## src/rtl/blackparrot_fpga_host_mmio_arb_if.sv

```systemverilog
// Bundle of requester-side and host-MMIO-side signals around the arbiter.
// The master modport is the arbiter's view. The slave modport is the view of
// the requesters and host buffers around it.
interface blackparrot_fpga_host_mmio_arb_if #(
  parameter int num_req_p = 2
);
  // requester request side
  logic [num_req_p-1:0]    req_v_i;
  logic [num_req_p-1:0]    req_w_i;
  logic [num_req_p*32-1:0] req_addr_i;
  logic [num_req_p*32-1:0] req_data_i;
  logic [num_req_p-1:0]    req_yumi_o;
  // requester response side
  logic [num_req_p-1:0]    resp_v_o;
  logic [num_req_p-1:0]    resp_w_o;
  logic [num_req_p*32-1:0] resp_data_o;
  logic [num_req_p-1:0]    resp_ready_and_i;
  // host MMIO request FIFO
  logic                    mmio_req_v_o;
  logic [31:0]             mmio_req_data_o;
  logic                    mmio_req_ready_and_i;
  // host MMIO response FIFO head
  logic                    mmio_resp_v_i;
  logic [31:0]             mmio_resp_data_i;
  logic                    mmio_resp_yumi_o;

  modport master (
    input  req_v_i, req_w_i, req_addr_i, req_data_i, resp_ready_and_i,
           mmio_req_ready_and_i, mmio_resp_v_i, mmio_resp_data_i,
    output req_yumi_o, resp_v_o, resp_w_o, resp_data_o,
           mmio_req_v_o, mmio_req_data_o, mmio_resp_yumi_o
  );

  modport slave (
    output req_v_i, req_w_i, req_addr_i, req_data_i, resp_ready_and_i,
           mmio_req_ready_and_i, mmio_resp_v_i, mmio_resp_data_i,
    input  req_yumi_o, resp_v_o, resp_w_o, resp_data_o,
           mmio_req_v_o, mmio_req_data_o, mmio_resp_yumi_o
  );
endinterface

```

## src/rtl/blackparrot_fpga_host_mmio_arb.sv

```systemverilog
// Round-robin arbiter sharing the 32b host MMIO request/response channel
// between num_req_p requesters. Each grant is sent as an address beat then a
// data beat. Read responses return in grant order through a small order FIFO.
// Writes are acknowledged locally.
// Optional macro BP_FPGA_HOST_MMIO_ARB_TIMEOUT_EN adds a read-response timeout
// that answers 32'hDEADBEEF and discards the late host response.
module blackparrot_fpga_host_mmio_arb #(
  parameter int num_req_p        = 2,
  parameter int timeout_cycles_p = 2**20
) (
  input  logic                           s_axi_aclk,
  input  logic                           s_axi_aresetn,
  blackparrot_fpga_host_mmio_arb_if.master bus,
  output logic [$clog2(num_req_p+1)-1:0] outstanding_o,
  output logic                           timeout_o
);
  localparam int id_w  = $clog2(num_req_p);
  localparam int cnt_w = $clog2(num_req_p+1);

  typedef enum logic [1:0] {e_arb, e_addr, e_data} state_e;

  state_e               state_q, state_d;
  logic [id_w-1:0]      grant_q, grant_d;
  logic [id_w-1:0]      rr_ptr_q, rr_ptr_d;
  logic [num_req_p-1:0] busy_q, busy_d;
  logic [num_req_p-1:0] wack_q, wack_d;

  // Order FIFO: one entry per outstanding read, holding the requester id.
  logic [id_w-1:0]      ord_mem [num_req_p];
  logic [id_w-1:0]      ord_wr_q, ord_wr_d;
  logic [id_w-1:0]      ord_rd_q, ord_rd_d;
  logic [cnt_w-1:0]     ord_cnt_q, ord_cnt_d;
  logic [id_w-1:0]      head;

  logic [num_req_p-1:0] eligible;
  logic [num_req_p-1:0] resp_hs;
  logic                 arb_found;
  logic [id_w-1:0]      arb_idx;
  logic [id_w-1:0]      cand;
  logic                 data_hs;
  logic                 push;
  logic                 pop;

`ifdef BP_FPGA_HOST_MMIO_ARB_TIMEOUT_EN
  localparam int          tmr_w           = $clog2(timeout_cycles_p+1);
  localparam logic [31:0] timeout_data_lp = 32'hDEADBEEF;
  logic [tmr_w-1:0] timer_q, timer_d;
  logic [15:0]      drop_cnt_q, drop_cnt_d;
  logic             timeout_q, timeout_d;
  logic             to_fire;
  logic             timer_hit;
`endif

  // Circular increment for ids and FIFO pointers, also for non power-of-two counts.
  function automatic logic [id_w-1:0] ptr_inc(input logic [id_w-1:0] p);
    if (p == id_w'(num_req_p - 1)) return '0;
    else                           return p + 1'b1;
  endfunction

  assign eligible      = bus.req_v_i & ~busy_q;
  assign head          = ord_mem[ord_rd_q];
  assign resp_hs       = bus.resp_v_o & bus.resp_ready_and_i;
  assign outstanding_o = ord_cnt_q;

  // Round-robin search starting one past the last grant, with wrap-around.
  always_comb begin
    arb_found = 1'b0;
    arb_idx   = '0;
    cand      = rr_ptr_q;
    for (int i = 0; i < num_req_p; i++) begin
      cand = ptr_inc(cand);
      if (!arb_found && eligible[cand]) begin
        arb_found = 1'b1;
        arb_idx   = cand;
      end
    end
  end

  // FSM state register.
  always_ff @(posedge s_axi_aclk or negedge s_axi_aresetn) begin
    if (!s_axi_aresetn) state_q <= e_arb;
    else                state_q <= state_d;
  end

  // FSM next state: arbitrate, then one address beat, then one data beat.
  always_comb begin
    state_d = state_q;
    case (state_q)
      e_arb:   if (arb_found)                state_d = e_addr;
      e_addr:  if (bus.mmio_req_ready_and_i) state_d = e_data;
      e_data:  if (bus.mmio_req_ready_and_i) state_d = e_arb;
      default:                               state_d = e_arb;
    endcase
  end

  // FSM outputs: drive the beat for the held grant and consume the request on the data beat.
  always_comb begin
    bus.mmio_req_v_o    = 1'b0;
    bus.mmio_req_data_o = '0;
    bus.req_yumi_o      = '0;
    data_hs             = 1'b0;
    case (state_q)
      e_addr: begin
        bus.mmio_req_v_o    = 1'b1;
        bus.mmio_req_data_o = bus.req_addr_i[32*int'(grant_q) +: 32];
      end
      e_data: begin
        bus.mmio_req_v_o    = 1'b1;
        bus.mmio_req_data_o = bus.req_data_i[32*int'(grant_q) +: 32];
        if (bus.mmio_req_ready_and_i) begin
          bus.req_yumi_o[grant_q] = 1'b1;
          data_hs                 = 1'b1;
        end
      end
      default: ;
    endcase
  end

  assign push = data_hs & ~bus.req_w_i[grant_q];

  // Response routing: local write acks plus the host response steered to the order-FIFO head.
  always_comb begin
    bus.resp_v_o         = wack_q;
    bus.resp_w_o         = wack_q;
    bus.resp_data_o      = '0;
    bus.mmio_resp_yumi_o = 1'b0;
    pop                  = 1'b0;
`ifdef BP_FPGA_HOST_MMIO_ARB_TIMEOUT_EN
    to_fire = 1'b0;
    // Late responses belonging to timed-out reads are swallowed here.
    if (drop_cnt_q != '0) bus.mmio_resp_yumi_o = bus.mmio_resp_v_i;
    if (ord_cnt_q != '0) begin
      if (timer_hit) begin
        bus.resp_v_o[head]               = 1'b1;
        bus.resp_w_o[head]               = 1'b0;
        bus.resp_data_o[32*int'(head) +: 32] = timeout_data_lp;
        to_fire                          = bus.resp_ready_and_i[head];
        pop                              = to_fire;
      end else if (drop_cnt_q == '0) begin
        bus.resp_v_o[head]               = bus.mmio_resp_v_i;
        bus.resp_w_o[head]               = 1'b0;
        bus.resp_data_o[32*int'(head) +: 32] = bus.mmio_resp_data_i;
        bus.mmio_resp_yumi_o             = bus.mmio_resp_v_i & bus.resp_ready_and_i[head];
        pop                              = bus.mmio_resp_yumi_o;
      end
    end
`else
    if (ord_cnt_q != '0) begin
      bus.resp_v_o[head]               = bus.mmio_resp_v_i;
      bus.resp_w_o[head]               = 1'b0;
      bus.resp_data_o[32*int'(head) +: 32] = bus.mmio_resp_data_i;
      bus.mmio_resp_yumi_o             = bus.mmio_resp_v_i & bus.resp_ready_and_i[head];
      pop                              = bus.mmio_resp_yumi_o;
    end
`endif
  end

  // Control next state: grant pointer, busy/wack bits and order-FIFO bookkeeping.
  always_comb begin
    grant_d  = grant_q;
    rr_ptr_d = rr_ptr_q;
    if (state_q == e_arb && arb_found) begin
      grant_d  = arb_idx;
      rr_ptr_d = arb_idx;
    end
    busy_d = busy_q & ~resp_hs;
    wack_d = wack_q & ~resp_hs;
    if (data_hs) begin
      busy_d[grant_q] = 1'b1;
      if (bus.req_w_i[grant_q]) wack_d[grant_q] = 1'b1;
    end
    ord_wr_d  = push ? ptr_inc(ord_wr_q) : ord_wr_q;
    ord_rd_d  = pop  ? ptr_inc(ord_rd_q) : ord_rd_q;
    ord_cnt_d = ord_cnt_q + cnt_w'(push) - cnt_w'(pop);
  end

  // Control registers.
  always_ff @(posedge s_axi_aclk or negedge s_axi_aresetn) begin
    if (!s_axi_aresetn) begin
      grant_q   <= '0;
      rr_ptr_q  <= id_w'(num_req_p - 1);
      busy_q    <= '0;
      wack_q    <= '0;
      ord_wr_q  <= '0;
      ord_rd_q  <= '0;
      ord_cnt_q <= '0;
    end else begin
      grant_q   <= grant_d;
      rr_ptr_q  <= rr_ptr_d;
      busy_q    <= busy_d;
      wack_q    <= wack_d;
      ord_wr_q  <= ord_wr_d;
      ord_rd_q  <= ord_rd_d;
      ord_cnt_q <= ord_cnt_d;
    end
  end

  // Order-FIFO storage; contents are only meaningful under the count, so no reset.
  always_ff @(posedge s_axi_aclk) begin
    if (push) ord_mem[ord_wr_q] <= grant_q;
  end

`ifdef BP_FPGA_HOST_MMIO_ARB_TIMEOUT_EN
  assign timer_hit = (timer_q == tmr_w'(timeout_cycles_p));
  assign timeout_o = timeout_q;

  // Timeout next state: count while a read waits with no host response, restart on every pop.
  always_comb begin
    timer_d = timer_q;
    if (pop)
      timer_d = '0;
    else if (ord_cnt_q != '0 && !bus.mmio_resp_v_i && !timer_hit)
      timer_d = timer_q + 1'b1;
    drop_cnt_d = drop_cnt_q + 16'(to_fire)
               - 16'(drop_cnt_q != '0 && bus.mmio_resp_v_i);
    timeout_d  = timeout_q | to_fire;
  end

  // Timeout registers.
  always_ff @(posedge s_axi_aclk or negedge s_axi_aresetn) begin
    if (!s_axi_aresetn) begin
      timer_q    <= '0;
      drop_cnt_q <= '0;
      timeout_q  <= 1'b0;
    end else begin
      timer_q    <= timer_d;
      drop_cnt_q <= drop_cnt_d;
      timeout_q  <= timeout_d;
    end
  end
`else
  // Without the timeout feature reads wait forever and the flag never rises.
  logic unused_timeout_cfg;
  assign unused_timeout_cfg = (timeout_cycles_p > 0);
  assign timeout_o          = 1'b0;
`endif

endmodule

```

## src/flat_wrapper.sv

```systemverilog
// flat-port wrapper written by rule: the top's interface ports become plain ports
module blackparrot_fpga_host_mmio_arb_flat 
#(
  parameter int num_req_p        = 2,
  parameter int timeout_cycles_p = 2**20
)
  (s_axi_aclk, s_axi_aresetn, outstanding_o, timeout_o, bus_req_v_i, bus_req_w_i, bus_req_addr_i, bus_req_data_i, bus_resp_ready_and_i, bus_mmio_req_ready_and_i, bus_mmio_resp_v_i, bus_mmio_resp_data_i, bus_req_yumi_o, bus_resp_v_o, bus_resp_w_o, bus_resp_data_o, bus_mmio_req_v_o, bus_mmio_req_data_o, bus_mmio_resp_yumi_o);
  blackparrot_fpga_host_mmio_arb_if #(.num_req_p(num_req_p)) bus_i ();
  input  logic s_axi_aclk;
  input  logic s_axi_aresetn;
  output logic [$clog2(num_req_p+1)-1:0] outstanding_o;
  output logic timeout_o;
  input wire logic [$bits(bus_i.req_v_i)-1:0] bus_req_v_i;
  input wire logic [$bits(bus_i.req_w_i)-1:0] bus_req_w_i;
  input wire logic [$bits(bus_i.req_addr_i)-1:0] bus_req_addr_i;
  input wire logic [$bits(bus_i.req_data_i)-1:0] bus_req_data_i;
  input wire logic [$bits(bus_i.resp_ready_and_i)-1:0] bus_resp_ready_and_i;
  input wire logic [$bits(bus_i.mmio_req_ready_and_i)-1:0] bus_mmio_req_ready_and_i;
  input wire logic [$bits(bus_i.mmio_resp_v_i)-1:0] bus_mmio_resp_v_i;
  input wire logic [$bits(bus_i.mmio_resp_data_i)-1:0] bus_mmio_resp_data_i;
  output wire logic [$bits(bus_i.req_yumi_o)-1:0] bus_req_yumi_o;
  output wire logic [$bits(bus_i.resp_v_o)-1:0] bus_resp_v_o;
  output wire logic [$bits(bus_i.resp_w_o)-1:0] bus_resp_w_o;
  output wire logic [$bits(bus_i.resp_data_o)-1:0] bus_resp_data_o;
  output wire logic [$bits(bus_i.mmio_req_v_o)-1:0] bus_mmio_req_v_o;
  output wire logic [$bits(bus_i.mmio_req_data_o)-1:0] bus_mmio_req_data_o;
  output wire logic [$bits(bus_i.mmio_resp_yumi_o)-1:0] bus_mmio_resp_yumi_o;
  assign bus_i.req_v_i = bus_req_v_i;
  assign bus_i.req_w_i = bus_req_w_i;
  assign bus_i.req_addr_i = bus_req_addr_i;
  assign bus_i.req_data_i = bus_req_data_i;
  assign bus_i.resp_ready_and_i = bus_resp_ready_and_i;
  assign bus_i.mmio_req_ready_and_i = bus_mmio_req_ready_and_i;
  assign bus_i.mmio_resp_v_i = bus_mmio_resp_v_i;
  assign bus_i.mmio_resp_data_i = bus_mmio_resp_data_i;
  assign bus_req_yumi_o = bus_i.req_yumi_o;
  assign bus_resp_v_o = bus_i.resp_v_o;
  assign bus_resp_w_o = bus_i.resp_w_o;
  assign bus_resp_data_o = bus_i.resp_data_o;
  assign bus_mmio_req_v_o = bus_i.mmio_req_v_o;
  assign bus_mmio_req_data_o = bus_i.mmio_req_data_o;
  assign bus_mmio_resp_yumi_o = bus_i.mmio_resp_yumi_o;
  blackparrot_fpga_host_mmio_arb #(.num_req_p(num_req_p), .timeout_cycles_p(timeout_cycles_p)) u_core (.s_axi_aclk(s_axi_aclk), .s_axi_aresetn(s_axi_aresetn), .bus(bus_i), .outstanding_o(outstanding_o), .timeout_o(timeout_o));
endmodule
```

## config.mk

```make
export PLATFORM = asap7
export DESIGN_NAME = blackparrot_fpga_host_mmio_arb_flat
export DESIGN_NICKNAME = d
export VERILOG_FILES = /design/src/rtl/blackparrot_fpga_host_mmio_arb_if.sv /design/src/rtl/blackparrot_fpga_host_mmio_arb.sv /design/src/flat_wrapper.sv
export SDC_FILE = /design/constraint.sdc
export NUM_CORES = 1
export LEC_CHECK = 0
export ABC_CLOCK_PERIOD_IN_PS = 230
export BUFFER_PORTS_ARGS = -buffer_cell BUFx2_ASAP7_75t_R
export CORE_ASPECT_RATIO = 0.7
export CORE_UTILIZATION = 40
export CORNER = BC
export CTS_BUF_LIST = BUFx2_ASAP7_75t_R BUFx4_ASAP7_75t_R BUFx8_ASAP7_75t_R
export DETAILED_ROUTE_END_ITERATION = 8
export PLACE_DENSITY_LB_ADDON = 0.08
export SETUP_SLACK_MARGIN = 5.0
export SLEW_MARGIN = 5
export SYNTH_ARGS = -nofsm -noshare
export SYNTH_HDL_FRONTEND = slang
export SYNTH_SLANG_ARGS = --single-unit
```

## constraint.sdc

```tcl
# times in ps, capacitances in fF
create_clock -name s_axi_aclk -period 230 [get_ports s_axi_aclk]
set_input_delay 11.5 -clock s_axi_aclk [delete_from_list [all_inputs] [get_ports s_axi_aclk]]
set_output_delay 11.5 -clock s_axi_aclk [all_outputs]
set_load 2 [all_outputs]
```

==> impl_metrics.json, run 1 <==
{
  "worstHoldStart": "bus_req_w_i[1]",
  "reg2reg_depth": 7,
  "syn_to_final_growth_pct": 65.93,
  "rsz0062_at_grt": "true",
  "crit_fanout": 64,
  "num_vias": 4588,
  "insertedDiodeCount": 0,
  "drtIter0Drc": 58,
  "synthFlopType": "DFFASRHQNx1",
  "yosys.area.top_type": "AO21x1",
  "fill_cells": 546,
  "multi_input_area_um2": 27.35,
  "synth-compound-area-share_pct": 33.46,
  "die_area_um2": 131.9,
  "wl_m4_um": 223,
  "whs_path_depth": 4,
  "period_needed_ps": 247.7,
  "grt_max_degree": 65,
  "clk_latency_ps": 37,
  "critPathCaptureType": "primary output",
  "ios": 277,
  "finalSetupTns_ps": -192.7,
  "synthDistinctLibCells": 30,
  "ant_nets": 0,
  "syn_avg_cell_area_um2": 0.1016,
  "status": "complete, but fails checks",
  "crit_path_frequent_cell": "BUFx3",
  "cts_buffer_depth": 2,
  "fp.dieH_um": 9.913,
  "wl_m2_um": 477,
  "synthCells": 352,
  "yosys.cell_count.top_type": "AO21x1",
  "slowest_stage": "DFFASRHQNx1",
  "syn_area_um2": 35.78,
  "synth_xor_area_share_pct": 1.426,
  "drive_gt1_share_pct": 72.01,
  "powerDensity_mw_per_mm2": 32450,
  "synth-simple-area-share_pct": 41.08,
  "min_to": "u_core.wack_q[1]$_DFF_PN0_",
  "clk_pin_slew_ps": 14,
  "clockRootBuffer": "BUFx4",
  "clock-sinks": 14,
  "timing.fmax_mhz": 4037,
  "drc": 0,
  "wirelength_um": 1451,
  "numCtsBuffers": 3,
  "r2r-start": "u_core.grant_q$_DFFE_PN0P_",
  "nets": 807,
  "hold_class": "in -> reg",
  "postSynth.asyncResetShare_pct": 85.71,
  "violations": "setup timing",
  "crit_arrival_ps": 236,
  "timing.final.max_slew_violations": 0,
  "synth_seq_cells": 14,
  "critPathKind": "reg -> out",
  "yosys_warnings": 1,
  "grt_pass1_wl_um": 2039,
  "critPathLaunchType": "flop",
  "preCtsSetupSlack_ps": 33.99,
  "gp_congestion": 0.5771,
  "num_rows": 29,
  "worst_pin_slew_ps": 96.59,
  "start_util_pct": 40.68,
  "synthAdderAreaFrac_pct": 0,
  "yosys.area.top_type_share_pct": 17.85,
  "htreeDepth": 1,
  "cts_tree": "done",
  "seq_area_frac_synth_pct": 14.34,
  "setup_violations": 24,
  "die-width_um": 13.30,
  "dp_hpwl_um": 1132,
  "yosys-top-cells-area": "AO21x1 18%, AND2x2 17%, DFFASRHQNx1 13%",
  "core_area_um2": 87.95,
  "leakagePower_nw": 41.52,
  "m3_length_um": 599,
  "crit_required_ps": 219,
  "slowest_delay_ps": 48,
  "grt_pass1_vias": 4180,
  "fin_crit_sh_pct": 107.7,
  "vias_per_cell": 6.611,
  "grt_overflow": 0,
  "slew-limit-headroom_pct": 69.82,
  "place.port_buffers": 275,
  "fin_ws_ps": -17.72,
  "seqCellArea_um2": 5.132,
  "synthTopCellsByCount": "73 x AO21x1, 68 x AND2x2, 38 x AND3x1",
  "synth_comb_area_leader": "simple AND/OR/NAND/NOR gates",
  "vdd_drop_max_mv": 10.15,
  "regToRegSetupSlack_ps": 35,
  "worstReg2RegEnd": "u_core.outstanding_o[1]$_DFF_PN0_",
  "fin_skew_ps": 1.743,
  "finalHoldViolCount": 0,
  "wl_per_cell_um": 2.091,
  "path_cells": "BUFx3, INVx2, BUFx10, OA211x2, AO21x1, BUFx3",
  "grt.total_usage_pct": 11.87,
  "drt_pass1_iterations": 4,
  "cap_violations": 0
}
==> final cells by class <==
| cell class | instances | share of cell area [%] |
|---|---|---|
| Inverter | 15 | 1.130 |
| Tie cell | 13 | 0.9578 |
| Sequential cell | 14 | 8.644 |
| Clock buffer | 4 | 0.8104 |
| Tap cell | 58 | 2.849 |
| Timing Repair Buffer | 303 | 39.54 |
| Multi-Input combinational cell | 287 | 46.07 |
==> sequential cells by signal (all words and copies together) (netlist names) <==
signal and count:
u_core.state_q 2, u_core.rr_ptr_q 1, u_core.ord_wr_q 1, u_core.grant_q 1, u_core.busy_q 2, u_core.wack_q 2, u_core.outstanding_o 2, u_core.ord_rd_q 1
u_core.ord_mem 2
==> worst max-delay path by stage <==
stage | from | to | slack [ps] | depth (start not counted)
floorplan | u_core.ord_rd_q$_DFFE_PN0P_ | u_core.outstanding_o[1]$_DFF_PN0_ | 56 | 5
global placement | u_core.state_q[0]$_DFFE_PN0P_ | bus_mmio_req_data_o[14] | 36 | 5
detailed placement | u_core.state_q[0]$_DFFE_PN0P_ | bus_mmio_req_data_o[14] | 34 | 5
CTS | u_core.ord_rd_q$_DFFE_PN0P_ | bus_resp_w_o[1] | -0.2 | 5
global route | u_core.grant_q$_DFFE_PN0P_ | bus_mmio_req_data_o[5] | -14 | 6
finish | u_core.grant_q$_DFFE_PN0P_ | bus_mmio_req_data_o[5] | -18 | 6
==> routing by layer <==
layer | up-vias | part of all wire (%) | track usage [%]
M1 | 1765 | - | -
M2 | 2215 | 33 | 23.75
M3 | 427 | 41 | 21.80
M4 | 181 | 15 | 6.643
M5 | 0 | 10 | 6.409
M6 | 0 | 0 | 0
M7 | - | 0 | 0
==> what timing repair did <==
action,CTS,global route
hold endpoints to repair,16,0
hold buffers,7,0
gates resized for setup,11,33
setup endpoints to repair,98,94
gates cloned,0,5
setup buffers,2,9
pin swaps,9,27
==> logic make-up after synthesis <==
| group | count (synthesis) |
|---|---|
| XOR/XNOR | 3 |
| other | 2 |
| AO/OA/AOI/OAI | 121 |
| flip-flops | 14 |
| AND/OR/NAND/NOR | 162 |
| buffers and inverters | 50 |
==> power by group <==
part	leakage (nW)	internal, mW	total, mW	switching [mW]
Combinational	39.5	0.892	1.65	0.760
Sequential	1.62	0.144	0.193	0.0482
Clock	0.381	0.0506	0.0822	0.0316
==> stage by stage <==
step / instance area, um2 / util, % / total power [mW] / std cells / hold WS (ps)
final: 59.37 / 67.51 / 1.927 / 694 / 1.925
after global routing: 59.37 / 67.51 / 1.992 / 694 / 2.014
after CTS: 57.33 / 65.19 / 1.777 / 680 / 1.416
after detailed placement: 55.91 / 63.58 / 1.673 / 667 / 15.53
after global placement: 55.91 / 63.58 / 1.656 / 667 / 15.88
after floorplan: 36.26 / - / 1.338 / 363 / -14.29
==> placed cells by master, fill, tap and decap left out, drive strengths merged <==
master,instances
BUF,307
DFFASRHQN,12
OR4,1
TIEHI,12
TIELO,1
NAND3,3
OAI22,1
OR2,34
XNOR2,3
OR3,1
DFFHQN,2
NOR2,3
AOI21,1
OA211,35
OAI21,4
AO21,75
AND2,70
AND4,3
AOI211,1
NAND2,9
OA21,5
INV,15
AND3,38
==> worst max-delay path: cells and delay by family, from the launching register on <==
kind	cells	cell delay, ps
compound gates	2	58
buf+inv	4	64
flops	1	48
(Power assumes the default switching activity.)
==> run 2, diff against run 1 <==
--- a/config.mk
+++ b/config.mk
@@ -5,7 +5,7 @@
 export SDC_FILE = /design/constraint.sdc
 export NUM_CORES = 1
 export LEC_CHECK = 0
-export ABC_CLOCK_PERIOD_IN_PS = 230
+export ABC_CLOCK_PERIOD_IN_PS = 270
 export BUFFER_PORTS_ARGS = -buffer_cell BUFx2_ASAP7_75t_R
 export CORE_ASPECT_RATIO = 0.7
 export CORE_UTILIZATION = 40
==> constraint.sdc (replaced) <==
# times in ps, capacitances in fF
create_clock -name s_axi_aclk -period 270 [get_ports s_axi_aclk]
set_input_delay 13.5 -clock s_axi_aclk [delete_from_list [all_inputs] [get_ports s_axi_aclk]]
set_output_delay 13.5 -clock s_axi_aclk [all_outputs]
set_load 2 [all_outputs]
==> run 2 against run 1 <==
Compared with the run above:
- the flow finishes with violations (hold timing)
- die area unchanged
- wire length shrank 8.3%
- register-to-register slack better by 31 ps
- global-route usage fell by 0.21 points
- clock-buffer cell count stayed put
- sequential power shrank 12%
- core utilization down 3.3 points
- largest cell class unchanged
==> impl_metrics.json, run 2 (same netlist as run 1, synthesis figures left out) <==
{
  "critPathCaptureType": "primary output",
  "grt.total_usage_pct": 11.66,
  "worstReg2RegEnd": "u_core.outstanding_o[1]$_DFF_PN0_",
  "layout_commonest_cell": "BUFx2",
  "numCtsBuffers": 3,
  "leakagePower_nw": 38.43,
  "timing.final.max_slew_violations": 0,
  "critPathKind": "reg -> out",
  "grt_pass1_vias": 4036,
  "rsz0062_at_grt": "false",
  "vias_per_cell": 6.468,
  "htreeDepth": 1,
  "fin_skew_ps": 1.732,
  "crit_required_ps": 257,
  "period_needed_ps": 241.7,
  "gp_congestion": 0.5731,
  "grt_max_degree": 69,
  "postCtsSetupBuffers": 0,
  "cts_tree": "done",
  "finalHoldViolCount": 1,
  "num_vias": 4366,
  "core_area_um2": 87.95,
  "syn_to_final_growth_pct": 57.91,
  "finalSetupTns_ps": 0,
  "crit_arrival_ps": 228,
  "fin_crit_sh_pct": 89.52,
  "insertedDiodeCount": 0,
  "critPathTopFamily": "flip-flops",
  "cp_num_buf_inv": 2,
  "clockRootBuffer": "BUFx4",
  "grt_pass1_wl_um": 2005,
  "cap_violations": 0,
  "slew-limit-headroom_pct": 65.78,
  "clk_latency_ps": 37,
  "drtIter0Drc": 62,
  "ant_nets": 0,
  "cts_buffer_depth": 2,
  "crit_fanout": 33,
  "fin_area_um2": 56.50,
  "final_cell_mix": "282 x BUFx2, 73 x AO21x1, 68 x AND2x2",
  "timing.fmax_mhz": 4137,
  "slowest_stage": "DFFASRHQNx1",
  "power_mw": 1.465,
  "drc": 0,
  "dp_hpwl_um": 1118,
  "clk_pin_slew_ps": 13,
  "wirelength_um": 1331,
  "start_util_pct": 40.68,
  "setup_violations": 0,
  "path_cells": "NAND2x2, OAI21x1, BUFx3, AO21x1, NAND2x1, BUFx2",
  "drt_pass1_iterations": 3,
  "wl_per_cell_um": 1.972,
  "regToRegSetupSlack_ps": 66,
  "r2r-start": "u_core.grant_q$_DFFE_PN0P_",
  "place.port_buffers": 275,
  "reg2reg_depth": 6,
  "fill_cells": 542,
  "nets": 788,
  "num_rows": 29,
  "worst_pin_slew_ps": 109.5,
  "die-width_um": 13.30,
  "powerDensity_mw_per_mm2": 25930,
  "critPathLaunchType": "flop",
  "die_area_um2": 131.9,
  "hold_class": "in -> async",
  "clock-sinks": 14,
  "drive_gt1_share_pct": 70.99,
  "hold_slack_ps": -0.02204,
  "placed_area_um2": 55.68,
  "status": "complete, but fails checks",
  "vdd_drop_max_mv": 8.303,
  "slowest_delay_ps": 61,
  "fp.dieH_um": 9.913,
  "violations": "hold timing",
  "grt_overflow": 0,
  "ios": 277
}
==> run 2: cell types whose count changed in the layout (fill, tap and decap cells not counted), moves of 2 or more <==
| cell | delta |
|---|---|
| BUFx6f | -2 |
| BUFx3 | -34 |
| BUFx4f | -2 |
| BUFx2 | +25 |
| BUFx12f | -2 |
==> run 2: worst min-delay path, stage by stage <==
cell and delay, ps:
BUFx2 10, BUFx2 11, BUFx2 24
==> run 2: what timing repair did <==
item | in CTS | in global routing
hold buffers | 6 | 0
setup endpoints to repair | 0 | 0
gates resized for setup | 0 | 0
endpoints found under the hold margin | 16 | 0
==> run 2: layer usage <==
layer	up-vias	global-route usage [%]	wire length [um]
M2	2057	24.35	458
M7	-	0	0
M5	2	6.665	148
M3	407	20.24	521
M6	0	0	0
M1	1723	-	-
M4	177	6.583	203
==> run 2: worst max-delay path by stage <==
| stage | start | to | cells past startpoint |
|---|---|---|---|
| after global placement | u_core.ord_rd_q$_DFFE_PN0P_ | bus_resp_v_o[0] | 6 |
| after floorplan | u_core.ord_rd_q$_DFFE_PN0P_ | u_core.outstanding_o[1]$_DFF_PN0_ | 5 |
| after detailed placement | u_core.ord_rd_q$_DFFE_PN0P_ | bus_resp_v_o[0] | 6 |
| after global routing | u_core.grant_q$_DFFE_PN0P_ | bus_mmio_req_data_o[30] | 5 |
| after CTS | u_core.ord_rd_q$_DFFE_PN0P_ | bus_resp_v_o[0] | 6 |
| final | u_core.ord_rd_q$_DFFE_PN0P_ | bus_resp_v_o[0] | 6 |
==> run 2: power breakdown <==
group | switching [mW] | internal [mW]
registers | 0.0456 | 0.123
logic | 0.598 | 0.642
clock network | 0.0240 | 0.0313
total | 0.668 | 0.797
==> run 2: metrics by stage <==
step	cells	hold slack, ps	setup slack (ps)	util [%]
4_1_cts	675	0.7617	26.73	64.24
3_5_place_dp	665	17.76	67.94	63.31
5_1_grt	675	1.276	21.98	64.24
3_3_place_gp	665	17.61	69.54	63.31
2_1_floorplan	363	-12.29	96.10	-
6_report	675	-0.02204	28.30	64.24
==> run 2: cell type report <==
| class | instances | area, um2 | share of cell area, % |
|---|---|---|---|
| clock buffers | 4 | 0.3791 | 0.6710 |
| tie cells | 13 | 0.5686 | 1.006 |
| multi-input cells | 286 | 27.18 | 48.10 |
| inverters | 15 | 0.6561 | 1.161 |
| repair buffers | 285 | 20.89 | 36.98 |
| well taps | 58 | 1.691 | 2.994 |
| flip-flops and latches | 14 | 5.132 | 9.084 |
==> run 3, diff against run 2 <==
--- a/config.mk
+++ b/config.mk
@@ -12,9 +12,11 @@
 export CORNER = BC
 export CTS_BUF_LIST = BUFx2_ASAP7_75t_R BUFx4_ASAP7_75t_R BUFx8_ASAP7_75t_R
 export DETAILED_ROUTE_END_ITERATION = 8
+export GPL_TIMING_DRIVEN = 0
 export PLACE_DENSITY_LB_ADDON = 0.08
 export SETUP_SLACK_MARGIN = 5.0
 export SLEW_MARGIN = 5
 export SYNTH_ARGS = -nofsm -noshare
 export SYNTH_HDL_FRONTEND = slang
 export SYNTH_SLANG_ARGS = --single-unit
+export TNS_END_PERCENT = 20
==> run 3 against run 2 <==
Compared with the run above:
- the flow now finishes without violations
- worst hold slack improved by 1.3 ps
- wire length grew 4.4%
- sequential cell count unchanged
- register-to-register slack better by 19 ps
- largest cell class unchanged
- non-clock buffer count grew 30
- clock skew is 0.44 ps higher
- via count increased by 5.6%
==> impl_metrics.json, run 3 (same netlist as run 1, synthesis figures left out) <==
{
  "status": "finished, final reports clean",
  "place.port_buffers": 274,
  "cts_buffer_depth": 2,
  "preCtsSetupSlack_ps": 75.89,
  "cts_resized": 0,
  "leakagePower_nw": 40.14,
  "rsz0062_at_grt": "false",
  "grt_pass1_vias": 4312,
  "fp.dieH_um": 9.913,
  "path_cells": "INVx1, BUFx2, BUFx2, OA211x2, AO21x1, BUFx2",
  "ios": 277,
  "timing.fmax_mhz": 4248,
  "intPower_mw": 0.8569,
  "clock-sinks": 14,
  "clk_pin_slew_ps": 14,
  "insertedDiodeCount": 0,
  "final_cell_mix": "312 x BUFx2, 73 x AO21x1, 68 x AND2x2",
  "die_area_um2": 131.9,
  "num_rows": 29,
  "period_needed_ps": 235.4,
  "crit_arrival_ps": 222,
  "critPathCaptureType": "primary output",
  "gp_congestion": 0.6012,
  "drt_pass1_iterations": 4,
  "finalHoldViolCount": 0,
  "drtIter0Drc": 72,
  "syn_to_final_growth_pct": 64.18,
  "slowest_delay_ps": 53,
  "layout_commonest_cell": "BUFx2",
  "numCtsBuffers": 3,
  "fin_util_pct": 66.79,
  "pwr-share-clk_pct": 3.6,
  "seqCellArea_um2": 5.132,
  "fill_cells": 559,
  "crit_fanout": 10,
  "fin_crit_sh_pct": 87.19,
  "hold_slack_ps": 1.279,
  "cts_tree": "done",
  "crit_path_frequent_cell": "BUFx2",
  "place_inst": 695,
  "drc": 0,
  "cap_violations": 0,
  "nets": 818,
  "slowest_stage": "DFFASRHQNx1",
  "layout.cells.non_filler": 705,
  "seq_power_share_pct": 10.5,
  "timing.final.max_slew_violations": 0,
  "die-width_um": 13.30,
  "grt_max_degree": 13,
  "grt.total_usage_pct": 12.16,
  "grt_pass1_wl_um": 2092,
  "num_vias": 4610,
  "critPathKind": "reg -> out",
  "fin_ws_ps": 34.59,
  "vdd_drop_max_mv": 9.162,
  "vias_per_cell": 6.539,
  "comb_power_share_pct": 85.9,
  "multi_input_area_um2": 27.18,
  "dp_hpwl_um": 1207,
  "swShare_pct": 45.07,
  "setup_violations": 0,
  "fin_skew_ps": 2.169,
  "drive_gt1_share_pct": 72.33,
  "wirelength_um": 1390,
  "reg2reg_depth": 5,
  "clk_latency_ps": 37,
  "crit_required_ps": 257,
  "clockRootBuffer": "BUFx4",
  "power_switching_mw": 0.7031,
  "core_area_um2": 87.95,
  "ant_nets": 0,
  "slew-limit-headroom_pct": 84.91,
  "grt_overflow": 0,
  "start_util_pct": 40.68,
  "finalSetupTns_ps": 0,
  "worst_pin_slew_ps": 48.28,
  "hold_class": "in -> async",
  "critPathLaunchType": "flop",
  "htreeDepth": 1,
  "powerDensity_mw_per_mm2": 26560,
  "wl_per_cell_um": 1.972
}
run 3: cell types whose count changed in the layout (fill, tap and decap cells not counted), sizes merged:
cell | previous run | this run
BUF | 289 | 319
run 3: area by class of cell:
type,count,share of cell area (%)
multi-input cells,286,46.26
clock buffers,4,0.6453
flip-flops and latches,14,8.737
inverters,15,1.117
tie cells,13,0.9680
repair buffers,280,34.75
well taps,58,2.879
plain buffers,35,4.641
run 3: path summary, 6_finish.rpt:
path / startpoint / to / slack (ps)
hold / removal: s_axi_aresetn / u_core.wack_q[1]$_DFF_PN0_ / 1
setup reg to reg: u_core.state_q[1]$_DFFE_PN0P_ / u_core.outstanding_o[1]$_DFF_PN0_ / 85
max in group asynchronous: s_axi_aresetn / u_core.rr_ptr_q$_DFFE_PN1P_ / 243
hold reg to reg: u_core.ord_mem[0]$_DFFE_PP_ / u_core.ord_mem[0]$_DFFE_PP_ / 42
setup / recovery: u_core.grant_q$_DFFE_PN0P_ / bus_mmio_req_data_o[14] / 35
min in group s_axi_aclk: bus_req_w_i[0] / u_core.wack_q[0]$_DFF_PN0_ / 3
run 3: repair_timing:
item / CTS / global route
hold buffers: 6 / 0
endpoints found under the hold margin: 16 / 0
setup buffers: 0 / 0
setup endpoints to repair: 0 / 0
run 3: routing by layer:
metal	routed length (um)	global-route usage, %
M7	0	0
M2	479	25.65
M4	208	5.921
M3	560	22.32
M5	141	6.027
M6	0	0
run 3: metrics by stage:
stage	area, um2	total power [mW]
after detailed placement	57.93	1.502
final	58.74	1.560
after global placement	57.93	1.492
after CTS	58.74	1.562
after global routing	58.74	1.619
after floorplan	36.26	1.140
run 3: power groups by stage:
stage               sequential (mW)  clock, mW  combinational, mW
floorplan                     0.162          0              0.978
global placement              0.165          0               1.33
detailed placement            0.166          0               1.34
CTS                           0.164     0.0576               1.34
global route                  0.167     0.0598               1.39
finish                        0.164     0.0565               1.34
run 3: critical path: cells and delay by family (launching register included):
kind	cells	cell delay, ps
buf+inv	4	88
flops	1	53
compound gates	2	42
